<file path="src/rtl/serial_tx.sv">
// -----------------------------------------------------------------------------
// serial_tx -- memory-mapped serial transmitter with a one-deep holding register.
//
// A CPU writes a payload to the data register (BASE). The payload waits in a
// holding register until the shifter is free. It is then sent on txd as one
// start bit (0), DATA_WIDTH data bits LSB first, and one stop bit (1). Each bit
// lasts CLKS_PER_BIT clocks.
//
// Ports
//   clk         sole clock, rising edge
//   reset       asynchronous, active-high reset
//   we, re      bus write / read strobes
//   memAddr     bus address
//   dataBusIn   bus write data
//   dataBusOut  bus read data (combinational)
//   txd         serial line, registered, idles high
//   inta_ready  interrupt request: IE & ready
//
// Control register (CTRL_BASE):
//   bit0 ready   (holding register empty, read-only)
//   bit1 busy    (frame in progress, read-only)
//   bit2 overrun (sticky, cleared by writing 0 to bit2)
//   bit8 IE      (interrupt enable)
// -----------------------------------------------------------------------------
module serial_tx #(
    parameter int               BITS         = 32,
    parameter int               DATA_WIDTH   = 8,
    parameter logic [BITS-1:0]  BASE         = 32'hF0000020,
    parameter logic [BITS-1:0]  CTRL_BASE    = 32'hF0000120,
    parameter int               CLKS_PER_BIT = 16
) (
    input  logic            clk,
    input  logic            reset,
    input  logic            we,
    input  logic            re,
    input  logic [BITS-1:0] memAddr,
    input  logic [BITS-1:0] dataBusIn,
    output logic [BITS-1:0] dataBusOut,
    output logic            txd,
    output logic            inta_ready
);

    localparam int BAUD_W = (CLKS_PER_BIT > 1) ? $clog2(CLKS_PER_BIT) : 1;
    localparam int BIT_W  = (DATA_WIDTH > 1) ? $clog2(DATA_WIDTH) : 1;
    localparam logic [BAUD_W-1:0] BAUD_LAST = BAUD_W'(CLKS_PER_BIT - 1);
    localparam logic [BIT_W-1:0]  BIT_LAST  = BIT_W'(DATA_WIDTH - 1);

    typedef enum logic [1:0] {
        IDLE  = 2'd0,
        START = 2'd1,
        DATA  = 2'd2,
        STOP  = 2'd3
    } txState_t;

    // Registered state
    txState_t              state_r;
    logic [BAUD_W-1:0]     baudCnt_r;
    logic [BIT_W-1:0]      bitCnt_r;
    logic [DATA_WIDTH-1:0] shifter_r;
    logic [DATA_WIDTH-1:0] holdReg_r;
    logic                  txd_r;
    logic                  busy_r;
    logic                  ready_r;
    logic                  overrun_r;
    logic                  ie_r;

    // Next-state values
    txState_t              nextState_s;
    logic [BAUD_W-1:0]     nextBaudCnt_s;
    logic [BIT_W-1:0]      nextBitCnt_s;
    logic [DATA_WIDTH-1:0] nextShifter_s;
    logic [DATA_WIDTH-1:0] nextHoldReg_s;
    logic                  nextTxd_s;
    logic                  nextBusy_s;
    logic                  nextReady_s;
    logic                  nextOverrun_s;
    logic                  nextIe_s;
    logic                  transfer_s;

    // Bus decode
    logic                  dataWr_s;
    logic                  ctrlWr_s;
    logic                  dataRd_s;
    logic                  ctrlRd_s;
    logic                  baudEnd_s;
    logic [DATA_WIDTH-1:0] shiftedByOne_s;
    logic [BITS-1:0]       ctrlWord_s;
    logic [BITS-1:0]       holdExt_s;
    logic                  unusedBus_s;

    assign dataWr_s  = we && (memAddr == BASE);
    assign ctrlWr_s  = we && (memAddr == CTRL_BASE);
    assign dataRd_s  = re && !we && (memAddr == BASE);
    assign ctrlRd_s  = re && !we && (memAddr == CTRL_BASE);
    assign baudEnd_s = (baudCnt_r == BAUD_LAST);
    assign shiftedByOne_s = shifter_r >> 1'b1;

    assign ctrlWord_s = BITS'({ie_r, 5'b00000, overrun_r, busy_r, ready_r});
    assign holdExt_s  = BITS'(holdReg_r);

    // Only a few write-data bits are meaningful; fold the rest so they count as consumed.
    assign unusedBus_s = ^dataBusIn;

    assign txd        = txd_r;
    assign inta_ready = ie_r & ready_r;

    // Read-data multiplexer; unmapped or write-qualified reads return zero.
    always_comb begin
        dataBusOut = '0;
        if (dataRd_s) begin
            dataBusOut = holdExt_s;
        end else if (ctrlRd_s) begin
            dataBusOut = ctrlWord_s;
        end else begin
            dataBusOut = '0;
        end
    end

    // Next-state logic: frame sequencing, holding-register handshake and control bits.
    always_comb begin
        nextState_s   = state_r;
        nextBaudCnt_s = baudCnt_r;
        nextBitCnt_s  = bitCnt_r;
        nextShifter_s = shifter_r;
        nextHoldReg_s = holdReg_r;
        nextTxd_s     = txd_r;
        nextBusy_s    = busy_r;
        nextReady_s   = ready_r;
        nextOverrun_s = overrun_r;
        nextIe_s      = ie_r;
        transfer_s    = 1'b0;

        case (state_r)
            IDLE: begin
                nextTxd_s  = 1'b1;
                nextBusy_s = 1'b0;
                if (!ready_r) begin
                    transfer_s = 1'b1;
                end else begin
                    nextState_s = IDLE;
                end
            end
            START: begin
                if (baudEnd_s) begin
                    nextBaudCnt_s = '0;
                    nextBitCnt_s  = '0;
                    nextState_s   = DATA;
                    nextTxd_s     = shifter_r[0];
                end else begin
                    nextBaudCnt_s = baudCnt_r + BAUD_W'(1);
                end
            end
            DATA: begin
                if (baudEnd_s) begin
                    nextBaudCnt_s = '0;
                    if (bitCnt_r == BIT_LAST) begin
                        nextState_s = STOP;
                        nextTxd_s   = 1'b1;
                    end else begin
                        nextBitCnt_s  = bitCnt_r + BIT_W'(1);
                        nextShifter_s = shiftedByOne_s;
                        nextTxd_s     = shiftedByOne_s[0];
                    end
                end else begin
                    nextBaudCnt_s = baudCnt_r + BAUD_W'(1);
                end
            end
            STOP: begin
                if (baudEnd_s) begin
                    nextBaudCnt_s = '0;
                    if (!ready_r) begin
                        // A payload is already waiting: chain straight into its start bit.
                        transfer_s = 1'b1;
                    end else begin
                        nextState_s = IDLE;
                        nextBusy_s  = 1'b0;
                        nextTxd_s   = 1'b1;
                    end
                end else begin
                    nextBaudCnt_s = baudCnt_r + BAUD_W'(1);
                end
            end
            default: begin
                nextState_s   = IDLE;
                nextBaudCnt_s = '0;
                nextBitCnt_s  = '0;
                nextTxd_s     = 1'b1;
                nextBusy_s    = 1'b0;
            end
        endcase

        // Holding-to-shifter transfer launches a frame with its start bit.
        if (transfer_s) begin
            nextShifter_s = holdReg_r;
            nextState_s   = START;
            nextBaudCnt_s = '0;
            nextBitCnt_s  = '0;
            nextTxd_s     = 1'b0;
            nextBusy_s    = 1'b1;
        end else begin
            nextShifter_s = nextShifter_s;
        end

        // A transfer needs ready=0 and an accepted write needs ready=1, so they never collide.
        if (transfer_s) begin
            nextReady_s = 1'b1;
        end else if (dataWr_s && ready_r) begin
            nextReady_s   = 1'b0;
            nextHoldReg_s = dataBusIn[DATA_WIDTH-1:0];
        end else begin
            nextReady_s = ready_r;
        end

        // A rejected data write sets overrun and takes priority over a clearing control write.
        if (dataWr_s && !ready_r) begin
            nextOverrun_s = 1'b1;
        end else if (ctrlWr_s && !dataBusIn[2]) begin
            nextOverrun_s = 1'b0;
        end else begin
            nextOverrun_s = overrun_r;
        end

        if (ctrlWr_s) begin
            nextIe_s = dataBusIn[8];
        end else begin
            nextIe_s = ie_r;
        end
    end

    // State register with asynchronous reset; a frame cut by reset is dropped.
    always_ff @(posedge clk or posedge reset) begin
        if (reset) begin
            state_r   <= IDLE;
            baudCnt_r <= '0;
            bitCnt_r  <= '0;
            shifter_r <= '0;
            holdReg_r <= '0;
            txd_r     <= 1'b1;
            busy_r    <= 1'b0;
            ready_r   <= 1'b1;
            overrun_r <= 1'b0;
            ie_r      <= 1'b0;
        end else begin
            state_r   <= nextState_s;
            baudCnt_r <= nextBaudCnt_s;
            bitCnt_r  <= nextBitCnt_s;
            shifter_r <= nextShifter_s;
            holdReg_r <= nextHoldReg_s;
            txd_r     <= nextTxd_s;
            busy_r    <= nextBusy_s;
            ready_r   <= nextReady_s;
            overrun_r <= nextOverrun_s;
            ie_r      <= nextIe_s;
        end
    end

endmodule

</file>
<file path="config.mk">
export PLATFORM = ihp-sg13g2
export DESIGN_NAME = serial_tx
export DESIGN_NICKNAME = d
export VERILOG_FILES = /design/src/rtl/serial_tx.sv
export SDC_FILE = /design/constraint.sdc
export NUM_CORES = 1
export LEC_CHECK = 0
export ABC_AREA = 0
export CORE_UTILIZATION = 40
export DETAILED_ROUTE_END_ITERATION = 12
export DONT_BUFFER_PORTS = 1
export GPL_TIMING_DRIVEN = 1
export SLEW_MARGIN = 20
export SYNTH_ARGS = -nofsm -noshare
export SYNTH_HDL_FRONTEND = slang
export SYNTH_SLANG_ARGS = --single-unit
</file>
<file path="constraint.sdc">
create_clock -name clk -period 4.05 [get_ports clk]
set_clock_uncertainty 0.2 [all_clocks]
set_input_delay 1.0125 -clock clk [delete_from_list [all_inputs] [get_ports clk]]
set_output_delay 1.0125 -clock clk [all_outputs]
set_load 0.05 [all_outputs]
</file>
==> impl_metrics.csv, run 1 <==
group,metric,value,unit
setup_path,r2r_end,"shifter_r[1]",
route,vias_per_cell,6.00,
timing,hold_viol,0,
clock_network,cts.repair_timing.setup_buffer_count,0,
clock_network,clk_pin_slew_worst_paths,0.03,ns
floorplan,fp.coreArea,7300,µm²
power,power.switching_fraction,0.164,
clock_network,cts_inserted_buffers,9,
global_routing,total_congestion_overflow_after_global_routing,0,
power,power.share.combinational,0.050,
setup_path,startpoint,"memAddr[25]",
route,drt-metal2-wl,2990,µm
clock_network,clock_path_buffers,2,
clock_network,ctsHoldBuffers,0,
setup_path,worst-r2r-setup-slack,2.42,ns
global_routing,grt_first_pass_wirelength,8780,µm
yosys,postSynthAreaPerCell,16.0,µm²
timing,clock.fmax,306,MHz
layout,layout-drive-gt1-share,0.0628,
min_path,holdCritPathClass,"reg2reg",
yosys,post_synth_instance_area,3110,µm²
setup_path,origin_of_the_critical_flop_to_flop_path,"baudCnt_r[0]",
floorplan,top_level_ports,102,
yosys,cell_variety_after_synth,30,
route,route.detailed.wl_per_inst,27.9,µm
global_routing,grt_pass1_vias,1321,
timing,setup_tns,0,ns
place,buffer_ports.inserted,0,
timing,number_of_max_fanout_violations_in_the_final_report,0,
layout,area.growth.synth_to_final,4.20,%
global_routing,grt_start_max_net_pins,9,
route,dr_wl_metal3,2760,µm
yosys,total_number_of_yosys_warnings,1,
floorplan,num_rows,22,
min_path,min_delay_endpoint,"shifter_r[2]",
floorplan,initial_util,0.426,
power,power.sequential.fraction,0.688,
power,clkPwrFrac,0.262,
timing,worst-slew-pin-transition,0.601,ns
power,net-switching-power,0.0942,mW
setup_path,startpoint_type,"input port",
yosys,share_of_synthesized_area_occupied_by_flip_flops_and_latches,0.472,
min_path,worstHoldPathCells,2,
global_routing,grt.total_usage,0.0537,
setup_path,worst_setup_path_end_kind,"output port",
timing,finalCriticalPeriod,3.27,ns
global_routing,gr-usage-metal2,0.131,
layout,finish.cell_count_without_fillers,207,
place,gp_routability_congestion,0.630,
power,power.leakage,261,nW
place,dp.final_hpwl,4750,µm
timing,total_count_of_max_transition_violations_in_the_final_report,0,
floorplan,tap-cell-count,0,
timing,post-route-period-util,0.807,
global_routing,use_metal3,0.0890,
setup_path,cp.required,2.84,ns
global_routing,gr-max-usage-layer,"Metal2",
clock_network,count_of_cells_resized_by_post_cts_repair,0,
clock_network,cts-htree-levels,3,
power,power.internal,0.479,mW
setup_path,worst_ep_arrival_time,2.06,ns
setup_path,worst-path-max-fanout,8,
setup_path,worstRegToRegCells,6,
layout,n_antenna_cell,0,
power,vdd_ir_drop_max,1.49,mV
route,detailedRoute.firstPassIterationCount,4,
route,drtAntennaViolNets,0,
timing,timing.slew.headroom,0.760,
route,route.vias.total,1241,
floorplan,die_h,123,µm
yosys,total_of_flip_flops_plus_latches_after_synthesis,30,
global_routing,use_metal4,0,
clock_network,insertion_delay,0.22,ns
floorplan,die_extent_in_x,123,µm
route,route.detailed.drc,0,
outcome,status,"finished, final reports clean",
job,cap_viol_max_count,0,
route,initialDrtViolationCount,52,
clock_network,tritoncts,"built",
timing,finalSetupViolations,0,
route,totalWireLength,5770,µm
clock_network,cts_root_buffer,"buf_4",
min_path,min_from,"shifter_r[2]",
route,wl_metal4,18,µm
place,placed_cells_incl_taps,196,
floorplan,die_footprint,15200,µm²
clock_network,cts_sinks,30,
timing,unrepaired_setup_endpoints_after_global_routing,"false",
yosys,postSynthCellCount,194,
layout,finalNetCount,275,
power,power.density,177,nW/µm²
global_routing,antenna_violations_before_repair,0,
setup_path,timing.setup.critical_path_class,"in2out",
critical path: stages:
cell     delay, ns
nor4_2        0.12
nand4_1       0.16
nor4_2        0.18
buf_1         0.18
and4_1        0.19
a21o_1        0.21
kinds of logic (layout without fill, tap and decap cells):
logic type,after synthesis,count (layout),synth area share
AOI/OAI and AO/OA,31,31,0.106
other,1,23,0.00233
DFF,30,30,0.472
buffers and inverters,39,30,0.0938
muxes,13,13,0.0758
xor gates and xnor gates,3,3,0.0140
and+or+nand+nor,77,77,0.236
worst max-delay path by stage:
stage / end
after floorplan: dataBusOut[0]
after global placement: dataBusOut[1]
after detailed placement: dataBusOut[1]
after CTS: dataBusOut[1]
after global routing: dataBusOut[1]
final: dataBusOut[1]
final cells by class:
type,instances,area [µm²]
sequential,30,1470
multi-input combinational,124,1340
inverter,9,49.0
timing repair buffer,10,72.6
clock buffer,9,131
tie,23,167
fill,455,4060
clock inverter,2,10.9
power groups by stage:
| stage | Clock, mW | Sequential (mW) | Combinational [mW] |
|---|---|---|---|
| 2_1_floorplan | 0 | 0.399 | 0.0303 |
| 3_3_place_gp | 0 | 0.399 | 0.0279 |
| 3_5_place_dp | 0 | 0.399 | 0.0279 |
| 4_1_cts | 0.154 | 0.394 | 0.0280 |
| 5_1_grt | 0.167 | 0.394 | 0.0307 |
| 6_report | 0.150 | 0.395 | 0.0288 |
cells in the final DEF, fill, tap and decap left out:
cell type,instances
dfrbpq_1,30
tielo,23
nand2_1,19
mux2_1,13
inv_1,11
o21ai_1,11
buf_1,10
buf_4,9
nor2_1,8
and2_1,8
nand3_1,7
nand4_1,6
nor2b_1,6
a21o_1,6
a22oi_1,6
and4_1,5
nand2b_1,5
a21oi_1,5
nor3_1,3
a221oi_1,3
nor4_1,3
nor4_2,2
xnor2_1,2
and3_1,2
and3_2,1
nor2_2,1
nand3b_1,1
xor2_1,1
cells in the mapped netlist:
cell / n / share of area
a22oi_1: 6 / 0.021
buf_4: 1 / 0.0047
dfrbpq_1: 30 / 0.47
buf_8: 1 / 0.0076
nor4_2: 2 / 0.014
a21oi_1: 5 / 0.015
nor2b_1: 6 / 0.017
nor2_2: 1 / 0.0035
and4_1: 5 / 0.023
mux2_1: 13 / 0.076
buf_1: 27 / 0.063
inv_1: 9 / 0.016
nor4_1: 3 / 0.010
nor3_1: 3 / 0.0087
xnor2_1: 2 / 0.0093
nand2_1: 19 / 0.044
tielo: 1 / 0.0023
and3_1: 2 / 0.0082
and3_2: 1 / 0.0041
nand3b_1: 1 / 0.0041
a21o_1: 6 / 0.024
nand4_1: 6 / 0.021
buf_2: 1 / 0.0029
nor2_1: 8 / 0.019
xor2_1: 1 / 0.0047
o21ai_1: 11 / 0.032
nand2b_1: 5 / 0.015
a221oi_1: 3 / 0.014
and2_1: 8 / 0.023
nand3_1: 7 / 0.020
stage by stage:
| stage | utilization | hold slack [ns] | cell area, µm² | worst slack (ns) | total power [mW] |
|---|---|---|---|---|---|
| after global placement | 0.425 | 0.0796 | 3100 | 0.781 | 0.427 |
| after CTS | 0.444 | 0.0915 | 3240 | 0.768 | 0.576 |
| after global routing | 0.444 | 0.108 | 3240 | 0.694 | 0.592 |
| final | 0.444 | 0.0904 | 3240 | 0.781 | 0.574 |
| after detailed placement | 0.425 | 0.0823 | 3100 | 0.770 | 0.427 |
| after floorplan | - | 0.0657 | 3270 | 0.760 | 0.429 |
per-layer routing:
metal,part of all wire,up-vias
Metal3,0.48,10
Metal2,0.52,552
Metal4,0.0031,0
Metal5,0,-
Metal1,-,679
state kept, by name, indices dropped and copies added (netlist names):
| name | count |
|---|---|
| holdReg_r | 8 |
| busy_r | 1 |
| overrun_r | 1 |
| ready_r | 1 |
| baudCnt_r | 4 |
| bitCnt_r | 3 |
| txd | 1 |
| shifter_r | 8 |
| ie_r | 1 |
| state_r | 2 |
No activity file was read; power rests on OpenSTA's default activity.
==> run 2, diff against run 1 <==
clock period = 3.17 ns   (was 4.05 ns; I/O delays follow)
==> impl_metrics.csv, run 2 (synthesis results as in run 1) <==
group,metric,value,unit
timing,hold_viol,0,
clock_network,cts_inserted_buffers,9,
global_routing,grt_first_pass_wirelength,9090,µm
layout,final.fill_count,453,
route,dr_wl_metal3,2830,µm
timing,worst-slew-pin-transition,0.475,ns
power,power.leakage,261,nW
floorplan,top_level_ports,102,
setup_path,worst_setup_path_end_kind,"output port",
setup_path,startpoint,"memAddr[25]",
timing,unrepaired_setup_endpoints_after_global_routing,"false",
floorplan,fp.coreArea,7300,µm²
power,power.density,225,nW/µm²
power,clkPwrFrac,0.261,
place,dp.final_hpwl,4880,µm
global_routing,grt_pass1_vias,1362,
min_path,holdCritPathClass,"reg2reg",
global_routing,antenna_violations_before_repair,0,
clock_network,insertion_delay,0.21,ns
floorplan,die_footprint,15200,µm²
setup_path,cp.required,2.18,ns
layout,n_antenna_cell,0,
floorplan,die_extent_in_x,123,µm
place,buffer_ports.inserted,0,
floorplan,die_h,123,µm
floorplan,tap-cell-count,0,
global_routing,grt_start_max_net_pins,9,
timing,number_of_max_fanout_violations_in_the_final_report,0,
clock_network,ctsHoldBuffers,0,
timing,finalCriticalPeriod,2.89,ns
global_routing,gr-usage-metal2,0.127,
clock_network,clock_path_buffers,2,
power,design_power_total,0.733,mW
power,net-switching-power,0.120,mW
timing,timing.slew.headroom,0.810,
route,route.detailed.drc,0,
power,power.share.combinational,0.051,
power,vdd_ir_drop_max,1.73,mV
route,detailedRoute.firstPassIterationCount,4,
global_routing,grt.total_usage,0.0540,
layout,area.growth.synth_to_final,4.66,%
timing,setup_tns,0,ns
place,placement.setup.worst_slack,0.266,ns
route,drt-metal2-wl,3060,µm
route,route.vias.total,1265,
route,route.detailed.wl_per_inst,28.3,µm
setup_path,worst-path-max-fanout,5,
timing,timing.hold.ws,0.0899,ns
clock_network,count_of_cells_resized_by_post_cts_repair,0,
floorplan,num_rows,22,
power,power.switching_fraction,0.164,
route,initialDrtViolationCount,44,
outcome,status,"finished, final reports clean",
setup_path,startpoint_type,"input port",
power,power.sequential.fraction,0.688,
timing,post-route-period-util,0.912,
layout,layout_top_registers,"holdReg_r (8), shifter_r (8), baudCnt_r (4)",
layout,fin_util,0.446,
timing,total_count_of_max_transition_violations_in_the_final_report,0,
route,totalWireLength,5910,µm
layout,post-route-cell-area,3260,µm²
timing,final.setup.worst_slack,0.278,ns
route,wl_metal4,18,µm
clock_network,cts_root_buffer,"buf_4",
layout,layout-drive-gt1-share,0.0622,
clock_network,cts_sinks,30,
place,gp_routability_congestion,0.634,
clock_network,tritoncts,"built",
layout,most_frequent_cells_in_the_layout,"dfrbpq_1 (30), tielo (23), nand2_1 (19), mux2_1 (13), buf_1 (12)",
timing,clock.fmax,346,MHz
setup_path,origin_of_the_critical_flop_to_flop_path,"baudCnt_r[0]",
place,detailed_place.area,3120,µm²
global_routing,use_metal3,0.0925,
setup_path,worst_ep_arrival_time,1.90,ns
global_routing,gr-max-usage-layer,"Metal2",
timing,finalSetupViolations,0,
layout,finish.cell_count_without_fillers,209,
layout,layout.area.seq,1470,µm²
layout,layout.cells.most_common,"dfrbpq_1",
clock_network,clk_pin_slew_worst_paths,0.04,ns
clock_network,cts-htree-levels,3,
global_routing,total_congestion_overflow_after_global_routing,0,
place,placed_cells_incl_taps,198,
global_routing,use_metal4,0,
job,cap_viol_max_count,0,
layout,finalNetCount,277,
setup_path,timing.setup.critical_path_class,"in2out",
clock_network,cts.repair_timing.setup_buffer_count,0,
floorplan,initial_util,0.426,
min_path,min_from,"shifter_r[2]",
route,drtAntennaViolNets,0,
route,vias_per_cell,6.05,
power,power.internal,0.612,mW
layout,multiInputGateArea,1340,µm²
## run 2: worst max-delay path: stages
cell and delay, ns:
nor4_2 0.13, nand4_1 0.16, nor4_2 0.16, buf_1 0.14, buf_1 0.13, and4_1 0.18
a21o_1 0.21
## run 2: per-layer routing
metal / up-vias / part of all wire
Metal5: - / 0
Metal4: 0 / 0.0030
Metal3: 5 / 0.48
Metal2: 576 / 0.52
Metal1: 684 / -
## run 2: power groups by stage
| stage | registers (mW) | logic, mW | clock network, mW |
|---|---|---|---|
| after floorplan | 0.510 | 0.0387 | 0 |
| after global placement | 0.509 | 0.0359 | 0 |
| after detailed placement | 0.509 | 0.0359 | 0 |
| after CTS | 0.504 | 0.0359 | 0.196 |
| after global routing | 0.504 | 0.0394 | 0.212 |
| final | 0.504 | 0.0371 | 0.192 |
## run 2: final cells by class
cell class                 instances  share of cell area
clock buffer                       9              0.0401
clock inverter                     2             0.00334
inverter                           9              0.0150
multi-input combinational        124               0.413
sequential                        30               0.451
tie                               23              0.0512
timing repair buffer              12              0.0267
## run 2: path summary, 6_finish.rpt
| check | to | slack, ns | depth (start not counted) |
|---|---|---|---|
| worst max-delay path | dataBusOut[2] | 0.28 | 7 |
| worst min-delay path | shifter_r[2] | 0.09 | 2 |
| worst max register to register | shifter_r[1] | 1.74 | 5 |
| worst min register to register | shifter_r[2] | 0.09 | 2 |
| max in group asynchronous | ie_r | 1.73 | 3 |
| min in group asynchronous | holdReg_r[4] | 0.56 | 1 |
